File: src/rtl/r4_pkg.sv
// Shared types and default widths for the radix-4 butterfly family.
// Used by both the forward and inverse butterflies.
package r4_pkg;

  localparam int R4_W  = 4;
  localparam int R4_OW = R4_W + 2;

  typedef enum logic [1:0] {
    LOAD    = 2'd0,
    COMPUTE = 2'd1,
    DRAIN   = 2'd2
  } r4_state_e;

  typedef logic [1:0] r4_idx_t;

endpackage

File: src/rtl/r4_ibfly_core.sv
// Combinational radix-4 inverse DFT kernel: y[n] = sum_k x[k]*(+j)^(n*k).
// Samples are packed flat, slot k in bits [k*W +: W]; optional 1/N scaling by floor shift.
module r4_ibfly_core
  import r4_pkg::*;
#(
  parameter int W     = R4_W,
  parameter int SCALE = 0
) (
  input  logic [4*W-1:0]     x_re_i,
  input  logic [4*W-1:0]     x_im_i,
  output logic [4*(W+2)-1:0] y_re_o,
  output logic [4*(W+2)-1:0] y_im_o
);

  localparam int OW = W + 2;

  logic signed [OW-1:0] xr_s [4];
  logic signed [OW-1:0] xi_s [4];
  logic signed [OW-1:0] tr_s [4];
  logic signed [OW-1:0] ti_s [4];
  logic signed [OW-1:0] yr_s [4];
  logic signed [OW-1:0] yi_s [4];

  // Butterfly arithmetic; OW = W+2 bits holds the worst-case sum of four samples.
  always_comb begin
    for (int k = 0; k < 4; k++) begin
      xr_s[k] = {{2{x_re_i[k*W+W-1]}}, x_re_i[k*W +: W]};
      xi_s[k] = {{2{x_im_i[k*W+W-1]}}, x_im_i[k*W +: W]};
    end
    tr_s[0] = xr_s[0] + xr_s[2];
    ti_s[0] = xi_s[0] + xi_s[2];
    tr_s[1] = xr_s[0] - xr_s[2];
    ti_s[1] = xi_s[0] - xi_s[2];
    tr_s[2] = xr_s[1] + xr_s[3];
    ti_s[2] = xi_s[1] + xi_s[3];
    tr_s[3] = xr_s[1] - xr_s[3];
    ti_s[3] = xi_s[1] - xi_s[3];
    yr_s[0] = tr_s[0] + tr_s[2];
    yi_s[0] = ti_s[0] + ti_s[2];
    yr_s[2] = tr_s[0] - tr_s[2];
    yi_s[2] = ti_s[0] - ti_s[2];
    // Multiplying t3 by +j swaps components and negates the new real part.
    yr_s[1] = tr_s[1] - ti_s[3];
    yi_s[1] = ti_s[1] + tr_s[3];
    yr_s[3] = tr_s[1] + ti_s[3];
    yi_s[3] = ti_s[1] - tr_s[3];
  end

  // Output packing with optional arithmetic >>>2 scaling.
  always_comb begin
    y_re_o = '0;
    y_im_o = '0;
    for (int k = 0; k < 4; k++) begin
      if (SCALE != 0) begin
        y_re_o[k*OW +: OW] = yr_s[k] >>> 2;
        y_im_o[k*OW +: OW] = yi_s[k] >>> 2;
      end else begin
        y_re_o[k*OW +: OW] = yr_s[k];
        y_im_o[k*OW +: OW] = yi_s[k];
      end
    end
  end

endmodule

File: src/rtl/r4_ibutter_seq.sv
// Sequential radix-4 inverse butterfly: serial load of 4 samples, one compute cycle,
// serial drain of 4 results with backpressure. All outputs are registered.
module r4_ibutter_seq
  import r4_pkg::*;
#(
  parameter int W     = R4_W,
  parameter int SCALE = 0
) (
  input  logic         CLK,
  input  logic         RST,
  input  logic         in_valid,
  output logic         in_ready,
  input  logic [W-1:0] in_re,
  input  logic [W-1:0] in_im,
  output logic         out_valid,
  input  logic         out_ready,
  output logic [W+1:0] out_re,
  output logic [W+1:0] out_im,
  output logic [1:0]   out_idx,
  output logic         busy
);

  localparam int OW = W + 2;

  r4_state_e         state_q, state_d;
  r4_idx_t           cnt_q, cnt_d;
  logic              in_ready_q, in_ready_d;
  logic              out_valid_q, out_valid_d;
  logic [OW-1:0]     out_re_q, out_re_d;
  logic [OW-1:0]     out_im_q, out_im_d;
  r4_idx_t           out_idx_q, out_idx_d;
  logic              busy_q, busy_d;
  logic [4*W-1:0]    x_re_q, x_im_q;
  logic [4*OW-1:0]   y_re_q, y_im_q;
  logic [4*OW-1:0]   core_re_s, core_im_s;
  logic              load_fire_s;
  r4_idx_t           nxt_idx_s;

  assign load_fire_s = in_valid & in_ready_q;
  assign nxt_idx_s   = cnt_q + 2'd1;

  r4_ibfly_core #(.W(W), .SCALE(SCALE)) u_core (
    .x_re_i (x_re_q),
    .x_im_i (x_im_q),
    .y_re_o (core_re_s),
    .y_im_o (core_im_s)
  );

  // Next-state and registered-output logic; outputs of the drain stage are loaded from the result regs.
  always_comb begin
    state_d     = state_q;
    cnt_d       = cnt_q;
    in_ready_d  = in_ready_q;
    out_valid_d = out_valid_q;
    out_re_d    = out_re_q;
    out_im_d    = out_im_q;
    out_idx_d   = out_idx_q;
    busy_d      = busy_q;
    case (state_q)
      LOAD: begin
        in_ready_d = 1'b1;
        busy_d     = 1'b0;
        if (load_fire_s) begin
          if (cnt_q == 2'd3) begin
            state_d    = COMPUTE;
            cnt_d      = 2'd0;
            in_ready_d = 1'b0;
            busy_d     = 1'b1;
          end else begin
            cnt_d = nxt_idx_s;
          end
        end else begin
          cnt_d = cnt_q;
        end
      end
      COMPUTE: begin
        state_d     = DRAIN;
        cnt_d       = 2'd0;
        in_ready_d  = 1'b0;
        out_valid_d = 1'b0;
        busy_d      = 1'b1;
      end
      DRAIN: begin
        // First DRAIN cycle primes the output register with y0.
        if (!out_valid_q) begin
          out_valid_d = 1'b1;
          out_idx_d   = cnt_q;
          out_re_d    = y_re_q[int'(cnt_q)*OW +: OW];
          out_im_d    = y_im_q[int'(cnt_q)*OW +: OW];
        end else if (out_ready) begin
          if (cnt_q == 2'd3) begin
            state_d     = LOAD;
            cnt_d       = 2'd0;
            out_valid_d = 1'b0;
            in_ready_d  = 1'b1;
            busy_d      = 1'b0;
          end else begin
            cnt_d     = nxt_idx_s;
            out_idx_d = nxt_idx_s;
            out_re_d  = y_re_q[int'(nxt_idx_s)*OW +: OW];
            out_im_d  = y_im_q[int'(nxt_idx_s)*OW +: OW];
          end
        end else begin
          cnt_d = cnt_q;
        end
      end
      default: begin
        state_d     = LOAD;
        cnt_d       = 2'd0;
        in_ready_d  = 1'b0;
        out_valid_d = 1'b0;
        busy_d      = 1'b0;
      end
    endcase
  end

  // FSM and output registers.
  always_ff @(posedge CLK or negedge RST) begin
    if (!RST) begin
      state_q     <= LOAD;
      cnt_q       <= 2'd0;
      in_ready_q  <= 1'b0;
      out_valid_q <= 1'b0;
      out_re_q    <= '0;
      out_im_q    <= '0;
      out_idx_q   <= 2'd0;
      busy_q      <= 1'b0;
    end else begin
      state_q     <= state_d;
      cnt_q       <= cnt_d;
      in_ready_q  <= in_ready_d;
      out_valid_q <= out_valid_d;
      out_re_q    <= out_re_d;
      out_im_q    <= out_im_d;
      out_idx_q   <= out_idx_d;
      busy_q      <= busy_d;
    end
  end

  // Sample capture during LOAD and result capture in COMPUTE.
  always_ff @(posedge CLK or negedge RST) begin
    if (!RST) begin
      x_re_q <= '0;
      x_im_q <= '0;
      y_re_q <= '0;
      y_im_q <= '0;
    end else begin
      if (load_fire_s) begin
        x_re_q[int'(cnt_q)*W +: W] <= in_re;
        x_im_q[int'(cnt_q)*W +: W] <= in_im;
      end
      if (state_q == COMPUTE) begin
        y_re_q <= core_re_s;
        y_im_q <= core_im_s;
      end
    end
  end

  assign in_ready  = in_ready_q;
  assign out_valid = out_valid_q;
  assign out_re    = out_re_q;
  assign out_im    = out_im_q;
  assign out_idx   = out_idx_q;
  assign busy      = busy_q;

endmodule

File: config.mk
export PLATFORM = asap7
export DESIGN_NAME = r4_ibutter_seq
export DESIGN_NICKNAME = d
export VERILOG_FILES = /design/src/rtl/r4_pkg.sv /design/src/rtl/r4_ibfly_core.sv /design/src/rtl/r4_ibutter_seq.sv
export SDC_FILE = /design/constraint.sdc
export NUM_CORES = 1
export LEC_CHECK = 0
export BUFFER_PORTS_ARGS = -buffer_cell BUFx3_ASAP7_75t_R
export CAP_MARGIN = 0
export CORE_ASPECT_RATIO = 0.8
export CORE_MARGIN = 2
export CORE_UTILIZATION = 45
export CORNER = WC
export CTS_CLUSTER_SIZE = 12
export DETAILED_ROUTE_END_ITERATION = 6
export PLACE_DENSITY = 0.7
export SYNTH_ARGS = -nofsm -noshare
export SYNTH_HDL_FRONTEND = slang
export SYNTH_HIERARCHICAL = 1
export SYNTH_MINIMUM_KEEP_SIZE = 0
export SYNTH_SLANG_ARGS = --single-unit
File: constraint.sdc
# times in ps, capacitances in fF
create_clock -name CLK -period 910 [get_ports CLK]
set_input_delay 45.5 -clock CLK [delete_from_list [all_inputs] [get_ports CLK]]
set_output_delay 45.5 -clock CLK [all_outputs]
set_load 1 [all_outputs]
==> results of run 1 <==
-- routing by layer --
| layer | vias to the layer above | GRT usage |
|---|---|---|
| M1 | 2294 | - |
| M2 | 3751 | 0.176 |
| M3 | 388 | 0.118 |
| M4 | 16 | 0.0161 |
| M5 | 0 | 0.00998 |
| M6 | 0 | 0 |
| M7 | - | 0 |
-- sequential cells by signal, indices dropped and copies added, names as in the netlist, 2 cells and up --
signal / cells
cnt_q: 2
out_idx: 2
out_im: 6
out_re: 6
state_q: 2
x_im_q: 16
x_re_q: 16
y_im_q: 24
y_re_q: 24
-- layout make-up --
type / count / area share
Multi-Input combinational cell: 419 / 0.449
Clock buffer: 10 / 0.00922
Inverter: 159 / 0.0654
Tap cell: 96 / 0.0260
Tie cell: 101 / 0.0411
Clock inverter: 6 / 0.0102
Timing Repair Buffer: 57 / 0.0431
Sequential cell: 101 / 0.356
-- worst max path at each step --
stage | slack (ps) | end | start | cells after the start
final | 169 | y_im_q[11] | x_re_q[4] | 12
after global routing | 145 | y_im_q[11] | x_re_q[4] | 12
after CTS | 171 | y_im_q[11] | x_re_q[4] | 12
after detailed placement | 179 | y_im_q[11] | x_re_q[4] | 12
after global placement | 188 | y_im_q[11] | x_re_q[4] | 12
after floorplan | 240 | y_re_q[16] | x_re_q[13] | 12
-- critical path, cell delays in order, from the launching register on --
cell and delay, ps:
DFFASRHQNx1 108, INVx1 37, INVx1 18, AND2x2 33, FAx1 170, FAx1 100, MAJx2 67, FAx1 26
INVx1 32, FAx1 34, INVx1 24, AND3x1 39, AO21x1 26
-- repair_timing --
| item | 4_1_cts | 5_1_grt |
|---|---|---|
| hold buffers | 19 | 1 |
| hold endpoints to repair | 89 | 4 |
| endpoints found under the setup margin | 0 | 0 |
-- logic make-up after synthesis --
family                     count (synthesis)
buffers and inverters                    206
xor gates and xnor gates                  14
other                                      1
DFF                                      101
adders and majority gates                 56
AOI/OAI and AO/OA                        165
and+or+nand+nor                          184
-- metrics by stage --
stage / hold slack [ps] / std cells / area [sq um]
after global routing: 16.5 / 949 / 107
final: 19.1 / 949 / 107
after floorplan: 17.3 / 827 / 103
after global placement: 82.0 / 913 / 104
after detailed placement: 84.1 / 913 / 104
after CTS: 0.848 / 948 / 107
-- cell usage in the layout (no fill, tap or decap), types with 6 or more instances in the layout --
| cell type | count |
|---|---|
| INVx1 | 156 |
| DFFASRHQNx1 | 101 |
| TIEHIx1 | 101 |
| AO21x1 | 80 |
| NAND2x1 | 55 |
| FAx1 | 54 |
| NOR2x1 | 40 |
| AND2x2 | 39 |
| AND3x1 | 30 |
| BUFx2 | 28 |
| BUFx3 | 28 |
| OA21x2 | 25 |
| OA211x2 | 19 |
| OR3x1 | 12 |
| BUFx4 | 10 |
| AOI221x1 | 8 |
| AO22x2 | 8 |
| AND4x1 | 6 |
| OAI21x1 | 6 |
==> metrics.md, run 1 <==
| Metric | Value |
|---|---|
| Status | `finished, final reports clean` |
| FFs w/ async S/R, synth | `1.00` |
| WL final | `1870 microns` |
| Worst Path Max Fanout | `3` |
| Via count of the routed design | `6449` |
| Post-synth top area cell | `DFFASRHQNx1` |
| Place WS | `179 ps` |
| Routability Congestion | `0.605` |
| R2R Path End | `y_im_q[11]` |
| TritonCTS Sinks | `101` |
| Share of cells above drive strength 1 | `0.216` |
| Post-layout nets | `914` |
| Final Max Tran Viols | `0` |
| Area of the multi-input gates | `48.2 sq um` |
| Fillers | `1098` |
| CP endpoint kind | `register` |
| Cell Rows | `48` |
| Tot GR Track Use | `0.0653` |
| Post-synth top cells | `156 x INVx1, 101 x DFFASRHQNx1, 80 x AO21x1` |
| Max-slew headroom | `0.180` |
| Post-Syn Instances | `727` |
| Post-layout util | `0.505` |
| Largest net degree at the start of global routing | `73` |
| CTS buffer count | `9` |
| Core ar. | `213 sq um` |
| Yosys cell types | `35` |
| Avg Inst Size Synth | `0.135 sq um` |
| Setup Viol. Count Final | `0` |
| Ranking of synthesized cells by area | `DFFASRHQNx1 39%, FAx1 11%, AO21x1 7.1%` |
| Largest family of logic cells by synthesized area | `compound AO/OA/AOI/OAI gates` |
| Hold endpoint | `state_q[0]` |
| Routed M2 length | `809 microns` |
| CTS resizes | `0` |
| H-tree level count | `3` |
| Port Buffers | `28` |
| Yosys reg bits | `101` |
| Boundary pin count | `29` |
| Top-count cell post-synth | `INVx1` |
| Top FF cell, synth | `DFFASRHQNx1` |
| Post-route ant nets | `0` |
| Seq/Total Area, Yosys | `0.390` |
| Hold Crit Start | `out_ready` |
| Reg clk slew, reported paths | `50 ps` |
| WS Path Type | `reg2reg` |
| # Post-CTS Setup Buffers | `0` |
| GR Overflow Total | `0` |
| Hold path depth | `3` |
| R2R cell count | `12` |
| Final Skew | `9.11 ps` |
| WL M3 | `850 microns` |
| Hold/Removal Path Class | `in2reg` |
| Flip-flop and latch area | `38.3 sq um` |
| Final hold viol count | `0` |
| Wire per inst | `1.97 microns` |
| Worst-skew pair later-pin latency | `102 ps` |
| Data required, critical path | `985 ps` |
| Post-synthesis simple-gate area fraction | `0.165` |
| Clock Path Buffers | `2` |
| Yosys warning count | `33` |
| XOR/XNOR Fraction of Synth Area | `0.0236` |
| Synth top area share | `0.390` |
| Flop-to-flop setup slack | `169 ps` |
| DR WL M4 | `191 microns` |
| Compound-Gate Fraction of Synth Area | `0.188` |
| Max Clock Freq | `1350 MHz` |
| Vias in the first global route | `5599` |
| Slew @ Worst Pin | `262 ps` |
| CTS tree | `done` |
| Worst setup margin | `169 ps` |
| Max-cap violations | `0` |
| Unrepaired setup endpoints after global routing | `no` |
| Die Width | `20.5 microns` |
| DRT iter0 DRCs | `222` |
| First-pass GRT wire length | `3000 microns` |
| Startpoint types | `register` |
| Max Used Layer | `M5` |
| Worst EP arrival | `816 ps` |
| Mapped Area | `98.2 sq um` |
| Adder-cell share of the synthesized area | `0.115` |
| Reg2Reg Launch Point | `x_re_q[4]` |
| Area growth from synthesis to layout | `9.46%` |
| Die H | `17.2 microns` |
| Pre-antenna DRT Iters | `4` |
| Detail Placement HPWL | `1370 microns` |
| Root Buffer | `BUFx4` |
| Vias per std cell | `6.80` |
| Min cycle time layout | `741 ps` |
| Die area | `353 sq um` |
| Setup TNS Final | `0 ps` |
| ANT cells | `0` |
| Initial Util | `0.462` |
| Drt drc | `0` |
| Final Cycle Share | `0.814` |
Power of run 1 is left out: the tool's default activity adds up to more than one toggle a clock period on the data nets, which glitch-free logic cannot reach.
==> inputs of run 2 (changes only) <==
--- a/config.mk
+++ b/config.mk
@@ -5,6 +5,7 @@
 export SDC_FILE = /design/constraint.sdc
 export NUM_CORES = 1
 export LEC_CHECK = 0
+export ABC_AREA = 1
 export BUFFER_PORTS_ARGS = -buffer_cell BUFx3_ASAP7_75t_R
 export CAP_MARGIN = 0
 export CORE_ASPECT_RATIO = 0.8
@@ -13,7 +14,7 @@
 export CORNER = WC
 export CTS_CLUSTER_SIZE = 12
 export DETAILED_ROUTE_END_ITERATION = 6
-export PLACE_DENSITY = 0.7
+export PLACE_DENSITY = 0.73
 export SYNTH_ARGS = -nofsm -noshare
 export SYNTH_HDL_FRONTEND = slang
 export SYNTH_HIERARCHICAL = 1
==> constraint.sdc (replaced) <==
# times in ps, capacitances in fF
create_clock -name CLK -period 680 [get_ports CLK]
set_input_delay 34 -clock CLK [delete_from_list [all_inputs] [get_ports CLK]]
set_output_delay 34 -clock CLK [all_outputs]
set_load 1 [all_outputs]
==> metrics.md, run 2 <==
| Metric | Value |
|---|---|
| Status | `finished, final reports clean` |
| CTS tree | `done` |
| TritonCTS Sinks | `101` |
| Final hold viol count | `0` |
| Reg2Reg Launch Point | `x_re_q[4]` |
| R2R cell count | `10` |
| Setup Viol. Count Final | `0` |
| Data required, critical path | `752 ps` |
| Routability Congestion | `0.577` |
| Startpoint types | `register` |
| R2R Path End | `y_im_q[22]` |
| Cell Rows | `48` |
| Vias in the first global route | `5714` |
| Area of the multi-input gates | `51.0 sq um` |
| Min cycle time layout | `652 ps` |
| Post-synth top cells | `169 x INVx1, 114 x NOR2x1, 101 x DFFASRHQNx1` |
| Yosys cell types | `28` |
| Post-layout util | `0.521` |
| H-tree level count | `3` |
| Max Clock Freq | `1530 MHz` |
| Detail Placement HPWL | `1380 microns` |
| Share of cells above drive strength 1 | `0.132` |
| Die Width | `20.6 microns` |
| Hold/Removal Path Class | `in2reg` |
| Cell mode on critical path | `FAx1` |
| ANT cells | `0` |
| Largest net degree at the start of global routing | `52` |
| Final Max Tran Viols | `0` |
| Top-count cell post-synth | `INVx1` |
| WL M3 | `801 microns` |
| Yosys reg bits | `101` |
| DRT iter0 DRCs | `162` |
| Slew @ Worst Pin | `200 ps` |
| Mapped Area | `99.7 sq um` |
| Top FF cell, synth | `DFFASRHQNx1` |
| Commonest non-fill, non-tap cell in the layout | `INVx1` |
| Reg clk slew, reported paths | `44 ps` |
| CP cell instances | `INVx1 > NOR2x1 > FAx1 > INVx1 > FAx1 > MAJx2 > FAx1 > INVx1 > FAx1 > AO21x1` |
| Pre-antenna DRT Iters | `4` |
| DR WL M4 | `182 microns` |
| Post-synth top area cell | `DFFASRHQNx1` |
| Via count of the routed design | `6329` |
| Max-cap violations | `0` |
| Root Buffer | `BUFx4` |
| Tot GR Track Use | `0.0625` |
| CTS buffer count | `9` |
| Ranking of synthesized cells by area | `DFFASRHQNx1 38%, FAx1 11%, NOR2x1 10%` |
| First-pass GRT wire length | `2950 microns` |
| Post-Syn Instances | `757` |
| Port Buffers | `28` |
| Clock Path Buffers | `2` |
| Die area | `357 sq um` |
| Wire per inst | `1.79 microns` |
| Crit-path max cell delay | `148 ps` |
| Routed M2 length | `803 microns` |
| Unrepaired setup endpoints after global routing | `yes` |
| GR Overflow Total | `0` |
| Worst EP arrival | `724 ps` |
| WS Path Type | `reg2reg` |
| Avg Inst Size Synth | `0.132 sq um` |
| Final Cycle Share | `0.959` |
| Final Skew | `7.77 ps` |
| Most frequent cells in the layout | `168 x INVx1, 114 x NOR2x1, 101 x DFFASRHQNx1, 101 x TIEHIx1, 98 x AO21x1` |
| CP endpoint kind | `register` |
| WL final | `1810 microns` |
| Boundary pin count | `29` |
| Seq/Total Area, Yosys | `0.384` |
| Synth top area share | `0.384` |
| Area growth from synthesis to layout | `12.3%` |
| Drt drc | `0` |
| Fillers | `1117` |
| Top flop regs | `y_im_q: 24 flops, y_re_q: 24 flops` |
| Worst-skew pair later-pin latency | `99 ps` |
| Yosys warning count | `33` |
| CP Capture Point | `y_im_q[22]` |
| Post-layout nets | `973` |
| Initial Util | `0.464` |
| Worst Path Max Fanout | `3` |
| Worst Setup SP | `x_re_q[4]` |
| Flop-to-flop setup slack | `28 ps` |
| Die H | `17.3 microns` |
| Crit-path slowest cell | `FAx1` |
| Post-route ant nets | `0` |
| FFs w/ async S/R, synth | `1.00` |
| Vias per std cell | `6.28` |
| Max-slew headroom | `0.375` |
| Core ar. | `215 sq um` |
| Flip-flop and latch area | `38.3 sq um` |
## run 2: cell types whose count changed in the layout (fill, tap and decap cells not counted), sizes merged, moves of 17 or more
cell | before | now
AO21 | 81 | 98
BUF | 67 | 86
OA21 | 25 | 2
OAI21 | 6 | 41
AND2 | 39 | 12
OA211 | 19 | 0
NAND3 | 0 | 22
NOR2 | 40 | 115
AND3 | 30 | 2
## run 2: logic make-up (layout without fill, tap and decap cells)
group,count (synthesis),in the layout,share of synthesized area
adders and majority gates,56,56,0.113
DFF,101,101,0.384
buffers and inverters,207,262,0.105
and+or+nand+nor,227,227,0.225
AOI/OAI and AO/OA,152,152,0.152
xor gates and xnor gates,13,13,0.0215
other,1,101,0.000439
## run 2: critical path, delay by kind of cell, from the launching register on
kind,cells,cell delay [ps]
adders and majority gates,5,358
buffers and inverters,3,95
and+or+nand+nor,1,32
AOI/OAI and AO/OA,1,35
DFF,1,106
## run 2: final cells by class
class                           count  area share
Inverter                          174      0.0688
Tie cell                          101      0.0394
Multi-Input combinational cell    448       0.455
Clock buffer                       14      0.0138
Clock inverter                      2     0.00156
Sequential cell                   101       0.342
Tap cell                           96      0.0250
Timing Repair Buffer               72      0.0545
## run 2: worst min-delay path by stage
stage | to | slack (ps) | cells past startpoint | startpoint
floorplan | busy | 6 | 0 | RST
global placement | x_re_q[2] | 73 | 2 | in_re[2]
detailed placement | x_re_q[10] | 73 | 2 | in_re[2]
CTS | cnt_q[1] | 2 | 5 | in_valid
global route | cnt_q[1] | 2 | 5 | in_valid
finish | cnt_q[1] | 5 | 5 | in_valid
## run 2: metrics by stage
stage,TNS (ps),cell area (sq um),cells,hold WS (ps),worst slack [ps]
floorplan,0,104,857,5.75,41.0
global placement,0,108,966,73.2,8.07
detailed placement,-9.44,108,966,73.4,-4.81
CTS,0,112,1004,2.08,2.08
global route,-6.12,112,1008,1.59,-6.12
finish,0,112,1008,5.18,27.8
## run 2: per-layer routing
metal | vias up | GRT usage | share of wire
M2 | 3598 | 0.168 | 0.44
M6 | 0 | 0 | 0
M4 | 18 | 0.0171 | 0.10
M5 | 0 | 0.0107 | 0.011
M1 | 2362 | - | -
M7 | - | 0 | 0
M3 | 351 | 0.111 | 0.44
## run 2: what timing repair did
item / CTS / global route
pin swaps: 3 / 4
setup buffers: 3 / 4
setup endpoints to repair: 5 / 7
endpoints found under the hold margin: 82 / 0
hold buffers: 19 / 0
Power of run 2 is left out for the same reason.
==> inputs of run 3 (changes only) <==
--- a/config.mk
+++ b/config.mk
@@ -8,13 +8,15 @@
 export ABC_AREA = 1
 export BUFFER_PORTS_ARGS = -buffer_cell BUFx3_ASAP7_75t_R
 export CAP_MARGIN = 0
+export CELL_PAD_IN_SITES_DETAIL_PLACEMENT = 1
+export CELL_PAD_IN_SITES_GLOBAL_PLACEMENT = 1
 export CORE_ASPECT_RATIO = 0.8
 export CORE_MARGIN = 2
-export CORE_UTILIZATION = 45
+export CORE_UTILIZATION = 46
 export CORNER = WC
 export CTS_CLUSTER_SIZE = 12
 export DETAILED_ROUTE_END_ITERATION = 6
-export PLACE_DENSITY = 0.73
+export PLACE_DENSITY = 0.86
 export SYNTH_ARGS = -nofsm -noshare
 export SYNTH_HDL_FRONTEND = slang
 export SYNTH_HIERARCHICAL = 1
==> metrics.md, run 3 (synthesis gave the netlist of run 2 again) <==
| Metric | Value |
|---|---|
| Hold/Removal Path Class | `in2reg` |
| Area of the multi-input gates | `51.0 sq um` |
| Final hold viol count | `0` |
| Detail Placement HPWL | `1510 microns` |
| Fillers | `1493` |
| Flop-to-flop setup slack | `30 ps` |
| Final Skew | `6.93 ps` |
| TritonCTS Sinks | `101` |
| WL final | `1950 microns` |
| Worst EP arrival | `722 ps` |
| Min cycle time layout | `650 ps` |
| Die H | `17.2 microns` |
| Cell mode on critical path | `FAx1` |
| Wire per inst | `1.94 microns` |
| Commonest non-fill, non-tap cell in the layout | `INVx1` |
| Via count of the routed design | `6347` |
| Worst Setup SP | `x_im_q[4]` |
| Routability Congestion | `0.562` |
| GR Overflow Total | `0` |
| Startpoint types | `register` |
| Flip-flop and latch area | `38.3 sq um` |
| Place WS | `-7.82 ps` |
| Worst setup margin | `29.5 ps` |
| Die Width | `20.5 microns` |
| Post-layout nets | `973` |
| Clock Path Buffers | `2` |
| Slew @ Worst Pin | `203 ps` |
| Pre-antenna DRT Iters | `4` |
| Port Buffers | `28` |
| Max-cap violations | `0` |
| Data required, critical path | `751 ps` |
| Die area | `351 sq um` |
| Status | `finished, final reports clean` |
| Reg2Reg Launch Point | `x_im_q[4]` |
| CP Capture Point | `y_re_q[10]` |
| Largest net degree at the start of global routing | `52` |
| Core ar. | `212 sq um` |
| R2R cell count | `11` |
| Initial Util | `0.470` |
| Boundary pin count | `29` |
| First-pass GRT wire length | `3240 microns` |
| Unrepaired setup endpoints after global routing | `no` |
| Worst path depth | `11` |
| Tot GR Track Use | `0.0702` |
| Worst Path Max Fanout | `3` |
| Post-route ant nets | `0` |
| Area growth from synthesis to layout | `12.1%` |
| Share of cells above drive strength 1 | `0.131` |
| Critical path's top delay family | `adder cells` |
| Final Max Tran Viols | `0` |
| Vias per std cell | `6.30` |
| Most frequent cells in the layout | `168 x INVx1, 114 x NOR2x1, 101 x DFFASRHQNx1, 101 x TIEHIx1, 98 x AO21x1` |
| R2R Path End | `y_re_q[10]` |
| ANT cells | `0` |
| DRT iter0 DRCs | `189` |
| Top flop regs | `y_im_q: 24 flops, y_re_q: 24 flops` |
| Crit-path slowest cell | `FAx1` |
| Hold path depth | `5` |
| Crit-path max cell delay | `139 ps` |
| Cell Rows | `48` |
| Setup Viol. Count Final | `0` |
| Worst-skew pair later-pin latency | `98 ps` |
| Max-slew headroom | `0.365` |
| Max Clock Freq | `1540 MHz` |
| H-tree level count | `3` |
| Reg clk slew, reported paths | `45 ps` |
| CP endpoint kind | `register` |
| Bufs and invs on worst path | `4` |
| CP cell instances | `INVx1 > INVx1 > NAND2x1 > FAx1 > FAx1 > FAx1 > INVx1 > FAx1 > INVx1 > FAx1 > AO21x1` |
| Drt drc | `0` |
| CTS buffer count | `9` |
| Final Cycle Share | `0.957` |
| CTS tree | `done` |
| WS Path Type | `reg2reg` |
| Vias in the first global route | `6136` |
| Root Buffer | `BUFx4` |
run 3: cell count changes in the layout (fill, tap and decap cells not counted), sizes merged:
cell and change:
BUF -1
run 3: layout make-up:
class / count / share of cell area
well taps: 96 / 0.0250
flip-flops and latches: 101 / 0.342
clock inverters: 2 / 0.00170
clock buffers: 13 / 0.0138
tie cells: 101 / 0.0395
inverters: 174 / 0.0690
repair buffers: 72 / 0.0525
multi-input cells: 448 / 0.456
run 3: how the worst min path moves through the flow:
| stage | endpoint | startpoint | slack (ps) |
|---|---|---|---|
| after floorplan | busy | RST | 6 |
| after global placement | x_re_q[3] | in_re[3] | 73 |
| after detailed placement | x_re_q[9] | in_re[1] | 74 |
| after CTS | cnt_q[1] | in_valid | 3 |
| after global routing | cnt_q[1] | in_valid | 3 |
| final | cnt_q[1] | in_valid | 7 |
run 3: worst min-delay path: stages:
cell and delay [ps]:
BUFx3 17, INVx1 13, OAI21x1 19, AND2x2 35
OAI21x1 15
run 3: what timing repair did:
item                                    CTS  global route
resized for setup                         0             0
pin swaps                                 4             2
hold buffers                             19             0
setup buffers                             4             2
endpoints found under the hold margin    92             0
endpoints found under the setup margin    8             4
run 3: layer usage:
metal  wire, microns  GRT usage  up-vias
M1                 -          -     2360
M2               824      0.183     3677
M3               922      0.132      295
M4               187     0.0184       15
M5                17    0.00900        0
M6                 0          0        0
M7                 0          0        -
run 3: metrics by stage:
stage	util	TNS [ps]	instance area [sq um]	instances	hold slack, ps
after floorplan	-	0	104	857	5.75
after global placement	0.510	0	108	967	73.4
after detailed placement	0.510	-13.8	108	967	73.9
final	0.527	0	112	1007	6.51
after global routing	0.527	0	112	1007	2.89
after CTS	0.526	0	112	1005	3.35
Power of run 3 is left out for the same reason.
